[config.mk]
export PLATFORM = ihp-sg13g2
export DESIGN_NAME = uart_rx_fifo
export DESIGN_NICKNAME = d
export VERILOG_FILES = /design/src/rtl/uart_pkg.sv /design/src/rtl/uart_rx_fifo_buf.sv /design/src/rtl/uart_rx_fifo.sv
export SDC_FILE = /design/constraint.sdc
export NUM_CORES = 1
export LEC_CHECK = 0
export BUFFER_PORTS_ARGS = -buffer_cell sg13g2_buf_2
export CELL_PAD_IN_SITES_DETAIL_PLACEMENT = 1
export CELL_PAD_IN_SITES_GLOBAL_PLACEMENT = 1
export CORE_ASPECT_RATIO = 0.6
export CORE_MARGIN = 24
export CORE_UTILIZATION = 30
export DETAILED_ROUTE_END_ITERATION = 10
export PLACE_DENSITY_LB_ADDON = 0.1
export SLEW_MARGIN = 20
export SYNTH_ARGS = -nofsm -noshare
export SYNTH_HDL_FRONTEND = slang
export SYNTH_SLANG_ARGS = --single-unit
[constraint.sdc]
create_clock -name clk -period 1.55 [get_ports clk]
set_input_delay 0.2325 -clock clk [delete_from_list [all_inputs] [get_ports clk]]
set_output_delay 0.2325 -clock clk [all_outputs]
set_load 0.01 [all_outputs]
[src/rtl/uart_pkg.sv]
`default_nettype none
// uart_pkg: shared state/parity types and sizing helpers for the UART receive path.
// Revision: 1.0
package uart_pkg;

  typedef enum logic [1:0] {
    NONE = 2'd0,
    ODD  = 2'd1,
    EVEN = 2'd2
  } parity_e;

  typedef enum logic [2:0] {
    IDLE  = 3'd0,
    START = 3'd1,
    DATA  = 3'd2,
    PAR   = 3'd3,
    STOP  = 3'd4,
    BREAK = 3'd5
  } rx_state_e;

  // Wide enough to count up to 9 data bits or 2 stop bits.
  localparam int IDX_W = 4;

  function automatic int bit_period(input int clk, input int baud);
    return clk / baud;
  endfunction

  function automatic int cnt_width(input int period);
    return (period > 2) ? $clog2(period) : 1;
  endfunction

endpackage
`default_nettype wire

[src/rtl/uart_rx_fifo_buf.sv]
`default_nettype none
// uart_rx_fifo_buf: first-word fall-through FIFO; drops pushes when full unless a pop frees a slot.
// Revision: 1.0
module uart_rx_fifo_buf #(
  parameter int WIDTH = 10,
  parameter int DEPTH = 4
) (
  input  logic             clk,
  input  logic             reset,
  input  logic             push_i,
  input  logic [WIDTH-1:0] data_i,
  input  logic             pop_i,
  output logic [WIDTH-1:0] data_o,
  output logic             valid_o,
  output logic             overrun_o
);
  localparam int AW = $clog2(DEPTH);

  logic [AW:0]      wr_q, wr_d, rd_q, rd_d;
  logic [WIDTH-1:0] mem_q [DEPTH];
  logic             overrun_q;
  logic             w_empty, w_full, w_pop, w_push;

  assign w_empty = (wr_q == rd_q);
  assign w_full  = (wr_q[AW] != rd_q[AW]) && (wr_q[AW-1:0] == rd_q[AW-1:0]);
  assign w_pop   = pop_i && !w_empty;
  // A pop in the same cycle frees the head slot, so a full FIFO can still accept.
  assign w_push  = push_i && (!w_full || w_pop);

  always_comb begin
    wr_d = wr_q;
    rd_d = rd_q;
    if (w_push) wr_d = wr_q + 1'b1;
    if (w_pop)  rd_d = rd_q + 1'b1;
  end

  always_ff @(posedge clk or posedge reset) begin
    if (reset) begin
      wr_q      <= '0;
      rd_q      <= '0;
      overrun_q <= 1'b0;
    end else begin
      wr_q      <= wr_d;
      rd_q      <= rd_d;
      overrun_q <= push_i && !w_push;
    end
  end

  always_ff @(posedge clk) begin
    if (w_push) mem_q[wr_q[AW-1:0]] <= data_i;
  end

  assign valid_o   = !w_empty;
  assign data_o    = w_empty ? '0 : mem_q[rd_q[AW-1:0]];
  assign overrun_o = overrun_q;

endmodule
`default_nettype wire

[src/rtl/uart_rx_fifo.sv]
`default_nettype none
// uart_rx_fifo: configurable UART receiver with per-word parity/framing flags and FWFT output FIFO.
// Optional UART_RX_MAJORITY_VOTE_EN: 2-of-3 vote around mid-bit, sample point one clock later.
// Revision: 1.0
module uart_rx_fifo
  import uart_pkg::*;
#(
  parameter int CLK_FREQ   = 50000000,
  parameter int BAUD_RATE  = 9600,
  parameter int DATA_BITS  = 8,
  parameter int PARITY     = 0,
  parameter int STOP_BITS  = 1,
  parameter int FIFO_DEPTH = 4
) (
  input  logic                 clk,
  input  logic                 reset,
  input  logic                 rx,
  output logic [DATA_BITS-1:0] data_out,
  output logic                 parity_err,
  output logic                 frame_err,
  output logic                 valid,
  input  logic                 ready,
  output logic                 overrun,
  output logic                 busy
);
  localparam int BIT_PERIOD  = bit_period(CLK_FREQ, BAUD_RATE);
  localparam int HALF_PERIOD = BIT_PERIOD / 2;
  localparam int CNT_W       = cnt_width(BIT_PERIOD);
  localparam int WORD_W      = DATA_BITS + 2;
`ifdef UART_RX_MAJORITY_VOTE_EN
  localparam int SAMPLE_DLY  = 1;
`else
  localparam int SAMPLE_DLY  = 0;
`endif
  localparam logic [CNT_W-1:0] START_LAST = CNT_W'(HALF_PERIOD - 1 + SAMPLE_DLY);
  localparam logic [CNT_W-1:0] BIT_LAST   = CNT_W'(BIT_PERIOD - 1);

  logic [1:0]           sync_q;
  logic                 rx_s, bit_s;
  rx_state_e            state_q;
  logic [CNT_W-1:0]     cnt_q;
  logic [IDX_W-1:0]     idx_q;
  logic [DATA_BITS-1:0] shreg_q;
  logic                 par_bad_q, frm_bad_q, push_q;
  logic [WORD_W-1:0]    word_q, head;
  logic                 w_mid, w_frm_bad;

  always_ff @(posedge clk or posedge reset) begin
    if (reset) sync_q <= 2'b11;
    else       sync_q <= {sync_q[0], rx};
  end
  assign rx_s = sync_q[1];

`ifdef UART_RX_MAJORITY_VOTE_EN
  logic [1:0] hist_q;
  always_ff @(posedge clk or posedge reset) begin
    if (reset) hist_q <= 2'b11;
    else       hist_q <= {hist_q[0], rx_s};
  end
  // rx_s is the mid+1 sample, hist_q[0] mid, hist_q[1] mid-1.
  assign bit_s = (rx_s & hist_q[0]) | (rx_s & hist_q[1]) | (hist_q[0] & hist_q[1]);
`else
  assign bit_s = rx_s;
`endif

  assign w_mid     = (cnt_q == BIT_LAST);
  assign w_frm_bad = frm_bad_q | ~bit_s;

  always_ff @(posedge clk or posedge reset) begin
    if (reset) begin
      state_q   <= IDLE;
      cnt_q     <= '0;
      idx_q     <= '0;
      shreg_q   <= '0;
      par_bad_q <= 1'b0;
      frm_bad_q <= 1'b0;
      push_q    <= 1'b0;
      word_q    <= '0;
    end else begin
      push_q <= 1'b0;
      case (state_q)
        IDLE: begin
          cnt_q <= '0;
          if (!rx_s) state_q <= START;
        end
        START: begin
          if (cnt_q == START_LAST) begin
            cnt_q     <= '0;
            idx_q     <= '0;
            par_bad_q <= 1'b0;
            frm_bad_q <= 1'b0;
            state_q   <= bit_s ? IDLE : DATA;
          end else begin
            cnt_q <= cnt_q + 1'b1;
          end
        end
        DATA: begin
          if (w_mid) begin
            cnt_q   <= '0;
            shreg_q <= {bit_s, shreg_q[DATA_BITS-1:1]};
            if (idx_q == IDX_W'(DATA_BITS - 1)) begin
              idx_q   <= '0;
              state_q <= (PARITY != int'(NONE)) ? PAR : STOP;
            end else begin
              idx_q <= idx_q + 1'b1;
            end
          end else begin
            cnt_q <= cnt_q + 1'b1;
          end
        end
        PAR: begin
          if (w_mid) begin
            cnt_q     <= '0;
            par_bad_q <= ((^shreg_q) ^ bit_s) != (PARITY == int'(ODD));
            state_q   <= STOP;
          end else begin
            cnt_q <= cnt_q + 1'b1;
          end
        end
        STOP: begin
          if (w_mid) begin
            cnt_q     <= '0;
            frm_bad_q <= w_frm_bad;
            if (idx_q == IDX_W'(STOP_BITS - 1)) begin
              idx_q   <= '0;
              push_q  <= 1'b1;
              word_q  <= {w_frm_bad, par_bad_q, shreg_q};
              state_q <= w_frm_bad ? BREAK : IDLE;
            end else begin
              idx_q <= idx_q + 1'b1;
            end
          end else begin
            cnt_q <= cnt_q + 1'b1;
          end
        end
        BREAK: begin
          cnt_q <= '0;
          if (rx_s) state_q <= IDLE;
        end
        default: state_q <= IDLE;
      endcase
    end
  end

  uart_rx_fifo_buf #(
    .WIDTH (WORD_W),
    .DEPTH (FIFO_DEPTH)
  ) u_buf (
    .clk       (clk),
    .reset     (reset),
    .push_i    (push_q),
    .data_i    (word_q),
    .pop_i     (ready),
    .data_o    (head),
    .valid_o   (valid),
    .overrun_o (overrun)
  );

  assign data_out   = head[DATA_BITS-1:0];
  assign parity_err = head[DATA_BITS];
  assign frame_err  = head[DATA_BITS+1];
  assign busy       = (state_q != IDLE);

endmodule
`default_nettype wire

* After elaboration in Yosys (flattened, before gate mapping) *
Memories as Yosys holds them, arrays and structs flattened.
Cells that the tools add are included.
W data, S select, Z words.

cells by class
  $lt $le $gt $ge = 0
  mux-type cells = 31
  equal/unequal tests = 19
  div/mod/pow operators = 0
  reductions and logical operators = 24
  bitwise operators = 3
  add/subtract/negate cells = 4
  multiply operators = 0
  shift-type cells = 0

operators with widths
  operator                 count
  $pmux W13 S3             1
  $mux W3                  9
  $mux W13                 2
  $mux W4                  5
  $pmux W3 S6              1
  $ne A2 B2 Y1 const B     8
  $add A13 B1 Y13 const B  1
  $eq A13 B12 Y1 const B   1
  $eq A13 B13 Y1 const B   1
  $pmux W4 S3              1
  $mux W10                 1
  $reduce_and A3 Y1        3
  $reduce_bool A3 Y1       3
  $mux W1                  8
  $reduce_and A8 Y1        1
  $reduce_xor A8 Y1        1
  $add A3 B1 Y3 const B    2
  $eq A3 B2 Y1 const B     2
  $eq A3 B3 Y1 const B     2
  $add A4 B1 Y4 const B    1
  $eq A4 B3 Y1 const B     1
  $logic_and A1 B1 Y1      4
  $logic_not A4 Y1         1
  $pmux W1 S2              2
  other kinds (16)         19

storage, ports and cells
  ROM bits = 0
  word-level logic and storage cells = 94
  bits of input ports = 4
  bits in latches = 0
  bits in registers = 50
  memories kept = 1
  bits in writable memories = 40

memory list
  memory       depth  bits a word  read ports  clocked after memory_dff  wr ports  RTL line                text
  u_buf.mem_q  4      10           1           0                         1         uart_rx_fifo_buf.sv:20  logic [WIDTH-1:0] mem_q [DEPTH];

* Longest topological paths before layout *
Gate-level depths: netlist of run 1.

  depth after elaboration = 7
  gate-level depth with buffers = 7

* Hierarchy *
Synthesis of run 1 repeated with hierarchy kept, for this count alone.

unflattened totals
  cell total of the unflattened synthesis = 352
  area total of the unflattened synthesis = 7878.0 µm²

modules (own cells, without submodules)
  module            sequential area each (µm²)  area an instance (µm²)  cells each  times used
  uart_rx_fifo      2106.5                      3966.2                  209         1
  uart_rx_fifo_buf  2302.5                      3911.8                  143         1

* Least setup slack after synthesis of run 1 *
Ideal clock, no wire load.

  kind = register -> register
  from = register cnt_q[5]
  to = register word_q[1]
  setup slack = 0.235 ns
  arrival = 1.193 ns
  period minus slack after synthesis = 1.315 ns
  library setup time = 0.122 ns
  cell stages (with the launch flop) = 8
  cell sequence = dfrbpq_1 -> buf_8 -> or4_1 -> nor4_2 -> nand3_1 -> nor2_2 -> buf_8 -> mux2_1

between the ends
  word-level cells in the longest chain between the ends = 2

ends and longest elaborated chain
  element                             RTL line             text
  start, declared                     uart_rx_fifo.sv:41   logic [CNT_W-1:0] cnt_q;
  start signal, assigned              uart_rx_fifo.sv:94   cnt_q <= cnt_q + 1'b1;
  start signal, assigned              uart_rx_fifo.sv:108  cnt_q <= cnt_q + 1'b1;
  start signal, assigned              uart_rx_fifo.sv:117  cnt_q <= cnt_q + 1'b1;
  $eq A13 B13 Y1                      uart_rx_fifo.sv:66   assign w_mid = (cnt_q == BIT_LAST);
  $reduce_and A3 Y1 (no source line)  n/a
  end signal, assigned                uart_rx_fifo.sv:127  word_q <= {w_frm_bad, par_bad_q, shreg_q};
  end, declared                       uart_rx_fifo.sv:45   logic [WORD_W-1:0] word_q, head;

No other way between the ends.
A chain may end at the register's enable or synchronous reset.

* Worst setup path in the final report of run 1 *
  from = register u_buf.wr_q[1]
  to = output port data_out[6]

between the ends
  word-level cells in the longest chain between the ends = 2

ends and longest elaborated chain
  element                 RTL line                text
  start, declared         uart_rx_fifo_buf.sv:19  logic [AW:0] wr_q, wr_d, rd_q, rd_d;
  start signal, assigned  uart_rx_fifo_buf.sv:43  wr_q <= wr_d;
  $eq A3 B3 Y1            uart_rx_fifo_buf.sv:24  assign w_empty = (wr_q == rd_q);
  $mux W10                uart_rx_fifo_buf.sv:54  assign data_o = w_empty ? '0 : mem_q[rd_q[AW-1:0]];
  end, declared           uart_rx_fifo.sv:18      output logic [DATA_BITS-1:0] data_out,

No other way between the ends.

==> out/metrics.yaml, run 1 <==
slew_at_the_pin_closest_to_its_max_slew_limit_ns: 0.267
path_delay_family: "simple AND/OR/NAND/NOR gates"
clock_path_buffers: 2
dp_hpwl_mm: 10.5
overall_power_after_layout_mw: 6.45
post_synth_num_cell_types: 34
drt-pass1-iter-count: 4
seq_area_frac_synth_pct: 55.6
syn_avg_cell_area_um2: 21.6
placed_cells: 437
worst_skew_pair.late_latency_ns: 0.30
crit_path_end_kind: "output port"
placedInstanceArea_mm2: 0.00849
wire_per_inst_um: 30.3
metal4_length_um: 23
tritoncts: "done"
final_layout_size_suffix_gt1_share_pct: 12.3
timing.slew.headroom_pct: 89.4
netlist_instances: 367
tritoncts_num_sinks: 90
die_w_um: 258
io_pins: 17
grt-ovfl-total: 0
dr_total_vias: 2843
post-route-period-util_pct: 92.1
antenna_found_initial: 0
path_type_of_the_worst_setup_path: "reg -> out"
detail_route.iter0.violations: 62
power-per-cell-area_mw_per_mm2: 692
metal3_wirelength_mm: 7.73
worstPathCellList: "xor2_1, nor2_1, nand2_1, buf_4, and2_1, buf_2"
power_leakage_nw: 1020
post_layout_nonfiller_instances: 463
critical_path_arrival_ns: 1.20
pin_count_of_the_biggest_net_entering_global_routing: 17
final.min_clock_period_ns: 1.43
setup_total_negative_slack_ns: 0
routabilityCongestion: 0.440
critical_path.startpoint_type: "flip-flop"
hold_removal_path_class: "in -> reg"
core.rowCount: 32
place.port_buffers: 16
netlist.area_leader.share_pct: 55.6
syn_area_mm2: 0.00794
synth-main-ff-cell: "dfrbpq_1"
place_worst_setup_slack_ns: 0.144
floorplan.die_area_mm2: 0.0449
clk_transition_reported_paths_ns: 0.03
number_of_max_fanout_violations_in_the_final_report: 1
totalWireLength_mm: 14.0
syn2layout_area_growth_pct: 17.5
cts-buffers-inserted: 17
failed_checks: "max-fanout violations"
final_max_slew_violation_count: 0
max_freq_mhz: 700
critPathBufInv: 2
initial_utilization_pct: 31.3
num_antenna_cells: 0
grt_pass1_wl_mm: 22.2
final_nets: 463
floorplan.core_area_mm2: 0.0254
finish.instance_area_mm2: 0.00932
synthTopCellsByArea: "dfrbpq_1 (56%), mux2_1 (13%), mux4_1 (4.8%), xnor2_1 (3.1%), xor2_1 (2.0%)"
fp.dieH_um: 174
globalRouteTotalUtil_pct: 4.40
cts_hold_buffers: 0
cap_viol_max_count: 0
cts_root_buf: "buf_8"
crit_path_max_fanout: 8
number_of_global_route_vias_before_repair: 3302
final_core_utilization_pct: 36.7
detail-route-antenna-nets: 0
yosys_warnings: 1
crit_slowest_cell: "dfrbpq_1"
layout_setup_ws_ns: 0.122
timing.critical_path.required_ns: 1.32
timing.final.setup_violations: 0
synthMostInstantiatedCell: "dfrbpq_1"
tap_cells: 0
routedLengthmetal2_mm: 6.27
clock_tree.htree_level_count: 4
worst_hold_slack_ns: 0.0424
synthTopCellsByCount: "dfrbpq_1 (90), mux2_1 (57), buf_1 (19)"
drc_errors: 0
vias_per_cell: 6.14
timing.clock.skew_ns: 0.00923
post-synth-top-area-cell: "dfrbpq_1"
final_hold_viol_count: 0
run_status: "finished, violations left"
power.ir.vdd_worst_mv: 6.88
synth.ff_latch_count: 90
slowest_delay_ns: 0.24
## routing by layer
layer | global-route usage [%] | vias up | part of all wire [%]
Metal3 | 8.92 | 8 | 55
Metal4 | 0 | 0 | 0.16
Metal5 | 0 | - | 0
Metal2 | 8.59 | 1311 | 45
Metal1 | - | 1524 | -
## placed cells by master, fill, tap and decap left out, types with 2 or more instances in the layout
master,count
and4_1,4
nand2_1,13
xor2_1,11
dfrbpq_1,88
and2_1,14
or4_1,2
nor3_1,11
buf_2,25
buf_16,16
a21o_1,5
buf_1,27
inv_1,18
nor2_1,17
mux4_1,10
nor2b_1,6
nand3b_1,2
nor4_2,3
a22oi_1,4
buf_4,2
nor2_2,2
buf_8,4
tiehi,40
nand3_1,11
a21oi_1,10
mux2_1,57
xnor2_1,17
nor4_1,2
and3_1,2
nand2b_1,8
nand4_1,9
o21ai_1,16
dfrbpq_2,2
## worst reg2reg max path, stage by stage, from the launching register on
cell	delay, ns
dfrbpq_1	0.21
or4_1	0.24
nor4_2	0.15
buf_1	0.20
nand2_2	0.13
o21ai_1	0.18
mux2_1	0.19
## final cells by class
type                       count  area [um2]
fill                        1672       16000
sequential                    90        4410
multi-input combinational    241        3250
clock buffer                  17         749
timing repair buffer          57         523
tie                           40         290
inverter                      12        65.3
clock inverter                 6        32.7
## path summary, 6_finish.rpt
path / to / slack [ns] / cells after the start / from
setup / recovery: data_out[6] / 0.12 / 6 / u_buf.wr_q[1]$_DFFE_PP0P_
hold / removal: sync_q[0]$_DFF_PP1_ / 0.04 / 2 / rx
setup reg to reg: idx_q[0]$_DFFE_PP0P_ / 0.14 / 6 / cnt_q[8]$_DFFE_PP0P_
hold reg to reg: sync_q[1]$_DFF_PP1_ / 0.19 / 0 / sync_q[0]$_DFF_PP1_
max in group asynchronous: state_q[0]$_DFFE_PP0P_ / 0.82 / 4 / reset
min in group asynchronous: sync_q[0]$_DFF_PP1_ / 0.34 / 2 / reset
## report_power, final
group          switching, mW  total [mW]  internal [mW]
combinational          0.310       0.747          0.437
sequential             0.117        3.41           3.29
clock                  0.739        2.30           1.56
## what timing repair did
item,CTS,global route
pin swaps,0,2
setup buffers,0,3
resized for setup,3,4
gates cloned,0,0
setup endpoints to repair,8,12
## state kept, by name, summed over array words and instances (netlist names)
name             count
word_q              10
par_bad_q            1
push_q               1
u_buf.rd_q           3
frm_bad_q            1
cnt_q               13
state_q              3
sync_q               2
shreg_q              8
u_buf.mem_q         40
idx_q                4
u_buf.overrun_o      1
u_buf.wr_q           3
## cell families (layout without fill, tap and decap cells)
family                    after synthesis  after routing  share of synthesized area [%]
AOI/OAI and AO/OA                      36             36                           4.50
buffers and inverters                  35             92                           3.38
other                                   1             40                         0.0915
xor gates and xnor gates               28             28                           5.12
DFF                                    90             90                           55.6
muxes                                  68             68                           18.1
and+or+nand+nor                       109            109                           13.3
Power figures use the tool's default switching activity.
==> run 2, diff against run 1 <==
--- a/config.mk
+++ b/config.mk
@@ -5,6 +5,7 @@
 export SDC_FILE = /design/constraint.sdc
 export NUM_CORES = 1
 export LEC_CHECK = 0
+export ABC_AREA = 1
 export BUFFER_PORTS_ARGS = -buffer_cell sg13g2_buf_2
 export CELL_PAD_IN_SITES_DETAIL_PLACEMENT = 1
 export CELL_PAD_IN_SITES_GLOBAL_PLACEMENT = 1
@@ -13,6 +14,7 @@
 export CORE_UTILIZATION = 30
 export DETAILED_ROUTE_END_ITERATION = 10
 export PLACE_DENSITY_LB_ADDON = 0.1
+export SETUP_SLACK_MARGIN = 0.4
 export SLEW_MARGIN = 20
 export SYNTH_ARGS = -nofsm -noshare
 export SYNTH_HDL_FRONTEND = slang
==> run 2 against run 1 <==
  * Die area is 2.4% higher
  * Register-to-register slack better by 0.16 ns
  * Clock power hardly changed
  * The flow still finishes with violations (max-fanout violations)
  * Cell area is 16% higher
  * Cell count is 45% higher
  * Combinational power is 27% higher
  * Clock-buffer cell count stayed put
  * First-iteration DRC count is 81% higher
  * Synthesized cell count is 42% higher
  * Setup slack better by 0.095 ns
  * Utilization is 3.9 points higher
==> out/metrics.yaml, run 2 <==
drc_errors: 0
tritoncts: "done"
final_core_utilization_pct: 40.6
vias_per_cell: 5.41
power-per-cell-area_mw_per_mm2: 610
num_antenna_cells: 0
initial_utilization_pct: 30.8
hold_removal_path_class: "in -> reg"
yosys_warnings: 1
floorplan.die_area_mm2: 0.0460
place_worst_setup_slack_ns: 0.150
tritoncts_num_sinks: 90
syn_area_mm2: 0.00818
largest_register_ff_count: 40
timing.final.setup_violations: 0
final_layout_size_suffix_gt1_share_pct: 30.6
clock_tree.htree_level_count: 4
globalRouteTotalUtil_pct: 4.85
setup_total_negative_slack_ns: 0
final_max_slew_violation_count: 0
tap_cells: 0
most_common_cell_after_layout_fill_and_taps_aside: "nand2_1"
post-synth-top-area-cell: "dfrbpq_1"
grt_pass1_wl_mm: 25.9
drt-pass1-iter-count: 4
synthTopCellsByArea: "dfrbpq_1 (54%), nand2_1 (9.0%), o21ai_1 (7.3%), inv_1 (3.9%), nor2_1 (3.5%)"
cts-buffers-inserted: 17
detail-route-antenna-nets: 0
synth.ff_latch_count: 90
path_type_of_the_worst_setup_path: "reg -> out"
core.rowCount: 33
grt-ovfl-total: 0
synthTopCellsByCount: "nand2_1 (101), dfrbpq_1 (90), o21ai_1 (66)"
number_of_global_route_vias_before_repair: 4065
slew_at_the_pin_closest_to_its_max_slew_limit_ns: 0.310
place.port_buffers: 16
timing.critical_path.required_ns: 1.32
antenna_found_initial: 0
cap_viol_max_count: 0
final.min_clock_period_ns: 1.33
post_layout_nonfiller_instances: 673
cts_root_buf: "buf_8"
netlist.area_leader.share_pct: 53.9
fp.dieH_um: 176
timing.slew.headroom_pct: 87.6
seq_area_frac_synth_pct: 53.9
final_hold_viol_count: 0
layout.cells.most_common_list: "nand2_1 (77), dfrbpq_1 (74), o21ai_1 (66)"
synth-main-ff-cell: "dfrbpq_1"
final_nets: 673
pin_count_of_the_biggest_net_entering_global_routing: 17
syn_avg_cell_area_um2: 15.7
max_freq_mhz: 750
dp_hpwl_mm: 11.8
layout_setup_ws_ns: 0.217
syn2layout_area_growth_pct: 31.9
clk_transition_reported_paths_ns: 0.03
failed_checks: "max-fanout violations"
rsz0062_at_grt: "yes"
io_pins: 17
clock_path_buffers: 2
placed_cells: 589
netlist_instances: 520
run_status: "finished, violations left"
synthMostInstantiatedCell: "nand2_1"
die_w_um: 261
floorplan.core_area_mm2: 0.0266
power_leakage_nw: 1000
post_synth_num_cell_types: 31
critical_path.startpoint_type: "flip-flop"
timing.clock.skew_ns: 0.00751
routabilityCongestion: 0.463
dr_total_vias: 3641
post-route-period-util_pct: 86.0
detail_route.iter0.violations: 112
wire_per_inst_um: 24.3
totalWireLength_mm: 16.4
critical_path_arrival_ns: 1.10
power.ir.vdd_worst_mv: 7.98
worst_skew_pair.late_latency_ns: 0.30
number_of_max_fanout_violations_in_the_final_report: 1
crit_path_end_kind: "output port"
crit_path_max_fanout: 5
==> run 2: cell count changes in the layout (fill, tap and decap cells not counted), moves of 11 or more <==
cell / before / now
a21oi_2: 0 / 11
buf_1: 27 / 43
buf_8: 4 / 27
nand3_1: 11 / 27
o21ai_1: 16 / 66
dfrbpq_1: 88 / 74
and2_1: 14 / 1
nand2_2: 1 / 36
mux2_1: 57 / 0
nand2_1: 13 / 77
inv_1: 18 / 58
nor2_2: 2 / 36
dfrbpq_2: 2 / 16
==> run 2: final cells by class <==
cell class | instances | area, um2
Timing Repair Buffer | 112 | 1530
Multi-Input combinational cell | 344 | 3350
Clock buffer | 17 | 749
Clock inverter | 6 | 32.7
Sequential cell | 90 | 4440
Fill cell | 1839 | 15800
Inverter | 64 | 399
Tie cell | 40 | 290
==> run 2: final timing paths <==
path                                           start                          end  slack, ns  depth (start not counted)
max                        u_buf.rd_q[0]$_DFFE_PP0P_                  data_out[5]       0.22                          7
min                                               rx          sync_q[0]$_DFF_PP1_       0.05                          2
max reg2reg                u_buf.rd_q[0]$_DFFE_PP0P_  u_buf.mem_q[1][2]$_DFFE_PP_       0.30                         10
min reg2reg                      sync_q[0]$_DFF_PP1_          sync_q[1]$_DFF_PP1_       0.19                          0
max in group asynchronous                      reset         idx_q[3]$_DFFE_PP0P_       0.92                          4
min in group asynchronous                      reset        cnt_q[12]$_DFFE_PP0P_       0.22                          2
==> run 2: metal layers <==
| layer | wire, um | GRT usage [%] | share of wire (%) | vias up |
|---|---|---|---|---|
| Metal3 | 8260 | 9.18 | 50 | 4 |
| Metal2 | 8090 | 10.3 | 49 | 1616 |
| Metal1 | - | - | - | 2021 |
| Metal5 | 0 | 0 | 0 | - |
| Metal4 | 21 | 0 | 0.13 | 0 |
==> run 2: repair_timing <==
item / CTS / global route
resized for setup: 81 / 87
pin swaps: 25 / 33
setup buffers: 38 / 23
hold buffers: 0 / 0
setup endpoints to repair: 83 / 89
cloned: 0 / 0
==> run 2: logic make-up (layout without fill, tap and decap cells) <==
group           after synthesis  in the layout  synth area share [%]
compound gates              103            103                  12.1
xor+xnor                     15             15                  2.66
buf+inv                      85            199                  7.98
flops                        90             90                  53.9
other cells                   1             40                0.0887
simple gates                226            226                  23.3
==> run 2: power by group <==
| part | internal [mW] | switching (mW) | total [mW] |
|---|---|---|---|
| logic | 0.368 | 0.577 | 0.945 |
| registers | 3.26 | 0.0619 | 3.32 |
| clock network | 1.55 | 0.755 | 2.31 |
==> run 2: metrics by stage <==
step	total power, mW	instance area, um2	hold slack, ns
2_1_floorplan	3.86	8470	0.184
3_3_place_gp	4.07	8650	0.185
3_5_place_dp	4.07	8650	0.185
4_1_cts	6.55	10100	0.0249
5_1_grt	6.88	10800	0.0244
6_report	6.58	10800	0.0454
==> run 2: worst max-delay path: stages (launching register included) <==
cell	delay [ns]
dfrbpq_2	0.22
buf_8	0.10
buf_8	0.07
o21ai_1	0.12
a21oi_2	0.06
a221oi_1	0.09
nor2_1	0.06
buf_2	0.09
==> run 3, diff against run 2 <==
--- a/config.mk
+++ b/config.mk
@@ -13,6 +13,7 @@
 export CORE_MARGIN = 24
 export CORE_UTILIZATION = 30
 export DETAILED_ROUTE_END_ITERATION = 10
+export MAX_ROUTING_LAYER = Metal4
 export PLACE_DENSITY_LB_ADDON = 0.1
 export SETUP_SLACK_MARGIN = 0.4
 export SLEW_MARGIN = 20
==> run 3 against run 2 <==
  * The run still ends with max-fanout violations unresolved
  * Clock-buffer cell count unchanged
  * Non-clock buffer count fell by 3
  * Cell count down 0.45%
  * Flip-flop and latch count unchanged
  * Clock skew about the same
  * Largest cell class unchanged
==> out/metrics.yaml, run 3 (synthesis results as in run 2) <==
run_status: "finished, violations left"
failed_checks: "max-fanout violations"
place_worst_setup_slack_ns: 0.150
metal3_wirelength_mm: 8.28
place.port_buffers: 16
routedLengthmetal2_mm: 7.93
routabilityCongestion: 0.567
detail_route.iter0.violations: 119
timing.critical_path.required_ns: 1.32
fp.dieH_um: 176
final.min_clock_period_ns: 1.31
totalWireLength_mm: 16.3
critPathBufInv: 3
number_of_max_fanout_violations_in_the_final_report: 1
fraction_of_power_spent_switching_nets_pct: 21.1
timing.final.setup_violations: 0
drt-pass1-iter-count: 4
layout.cells.most_common_list: "nand2_1 (78), dfrbpq_1 (74), o21ai_1 (66)"
tritoncts: "done"
final_hold_viol_count: 0
max_freq_mhz: 761
vias_per_cell: 5.46
core.rowCount: 33
sequentialPowerShare_pct: 50.5
power.share.combinational_pct: 14.4
slew_at_the_pin_closest_to_its_max_slew_limit_ns: 0.320
most_common_cell_after_layout_fill_and_taps_aside: "nand2_1"
cts_root_buf: "buf_8"
syn2layout_area_growth_pct: 31.3
clk_transition_reported_paths_ns: 0.03
slowest_delay_ns: 0.22
critical_path_arrival_ns: 1.08
globalRouteTotalUtil_pct: 6.71
cap_viol_max_count: 0
setup_total_negative_slack_ns: 0
power_report.internal_total_mw: 5.18
path_type_of_the_worst_setup_path: "reg -> out"
post-route-period-util_pct: 84.8
num_antenna_cells: 0
power_frac_clock_pct: 35.1
grt_pass1_wl_mm: 26.0
num-fill-cells: 1835
timing.slew.headroom_pct: 87.2
tap_cells: 0
drc_errors: 0
timing.clock.skew_ns: 0.00736
layout_setup_ws_ns: 0.236
floorplan.die_area_mm2: 0.0460
floorplan.core_area_mm2: 0.0266
detail-route-antenna-nets: 0
largest_register_ff_count: 40
clock_path_buffers: 2
number_of_global_route_vias_before_repair: 4103
dp_hpwl_mm: 11.8
grt-ovfl-total: 0
crit_path_max_fanout: 5
final_nets: 670
metal4_length_um: 70
worst_skew_pair.late_latency_ns: 0.29
initial_utilization_pct: 30.8
critical_path.startpoint_type: "flip-flop"
crit_path_end_kind: "output port"
path_delay_family: "compound AO/OA/AOI/OAI gates"
io_pins: 17
pin_count_of_the_biggest_net_entering_global_routing: 17
antenna_found_initial: 0
final_layout_size_suffix_gt1_share_pct: 30.4
crit_top_cell: "buf_8"
tritoncts_num_sinks: 90
final_max_slew_violation_count: 0
dr_total_vias: 3659
cts-buffers-inserted: 17
power.ir.vdd_worst_mv: 7.94
wire_per_inst_um: 24.3
worstPathCellList: "buf_8, buf_8, o21ai_1, a21oi_2, a221oi_1, nor2_1, buf_2"
crit_slowest_cell: "dfrbpq_2"
final_core_utilization_pct: 40.4
rsz0062_at_grt: "yes"
hold_removal_path_class: "in -> reg"
power_leakage_nw: 1010
power-per-cell-area_mw_per_mm2: 612
clock_tree.htree_level_count: 4
die_w_um: 261
power.switching_mw: 1.39
[run 3: cell count changes in the layout (fill, tap and decap cells not counted), sizes merged]
| cell | before | now |
|---|---|---|
| buf | 129 | 126 |
[run 3: layout make-up]
type,count,area (um2),area share (%)
Tie cell,40,290,2.70
Clock inverter,6,32.7,0.304
Timing Repair Buffer,109,1490,13.9
Multi-Input combinational cell,344,3350,31.2
Sequential cell,90,4440,41.3
Inverter,64,396,3.68
Clock buffer,17,749,6.97
[run 3: power by group through the flow]
stage | clock [mW] | sequential [mW] | combinational (mW)
after floorplan | 0 | 3.31 | 0.545
after global placement | 0 | 3.35 | 0.719
after detailed placement | 0 | 3.35 | 0.721
after CTS | 2.38 | 3.32 | 0.857
after global routing | 2.47 | 3.33 | 1.08
final | 2.30 | 3.32 | 0.947
[run 3: timing repair]
action                     in CTS  in global routing
setup buffers                  38                 20
pin swaps                      25                 32
cloned                          0                  0
resized for setup              81                 84
hold buffers                    0                  0
setup endpoints to repair      83                 90
[run 3: path summary, 6_finish.rpt]
check | slack, ns | endpoint | depth (start not counted) | startpoint
max in group asynchronous | 0.91 | idx_q[3]$_DFFE_PP0P_ | 4 | reset
min in group asynchronous | 0.22 | cnt_q[12]$_DFFE_PP0P_ | 2 | reset
max reg2reg | 0.35 | u_buf.mem_q[0][6]$_DFFE_PP_ | 9 | u_buf.wr_q[1]$_DFFE_PP0P_
max | 0.24 | data_out[5] | 7 | u_buf.rd_q[0]$_DFFE_PP0P_
min reg2reg | 0.19 | sync_q[1]$_DFF_PP1_ | 0 | sync_q[0]$_DFF_PP1_
min | 0.05 | sync_q[0]$_DFF_PP1_ | 2 | rx
[run 3: worst register-to-register path, stage by stage (launching register included)]
cell and delay (ns):
dfrbpq_1 0.22, xor2_1 0.14, nor2_2 0.07, buf_1 0.08, nand2_2 0.04, nand2_2 0.09, nor2_2 0.10, nand2_2 0.13
buf_2 0.12, o21ai_1 0.08
[run 3: metal layers]
layer | part of all wire, % | track usage, % | vias up
Metal5 | 0 | - | -
Metal3 | 51 | 9.19 | 7
Metal1 | - | - | 2015
Metal2 | 49 | 10.2 | 1637
Metal4 | 0.43 | 0 | 0
[run 3: metrics by stage]
stage	std cells	cell area [um2]	hold WS, ns	power, mW
finish	670	10700	0.0458	6.57
floorplan	559	8470	0.184	3.86
CTS	650	10100	0.0249	6.55
global placement	589	8650	0.185	4.07
detailed placement	589	8650	0.185	4.07
global route	670	10700	0.0258	6.87
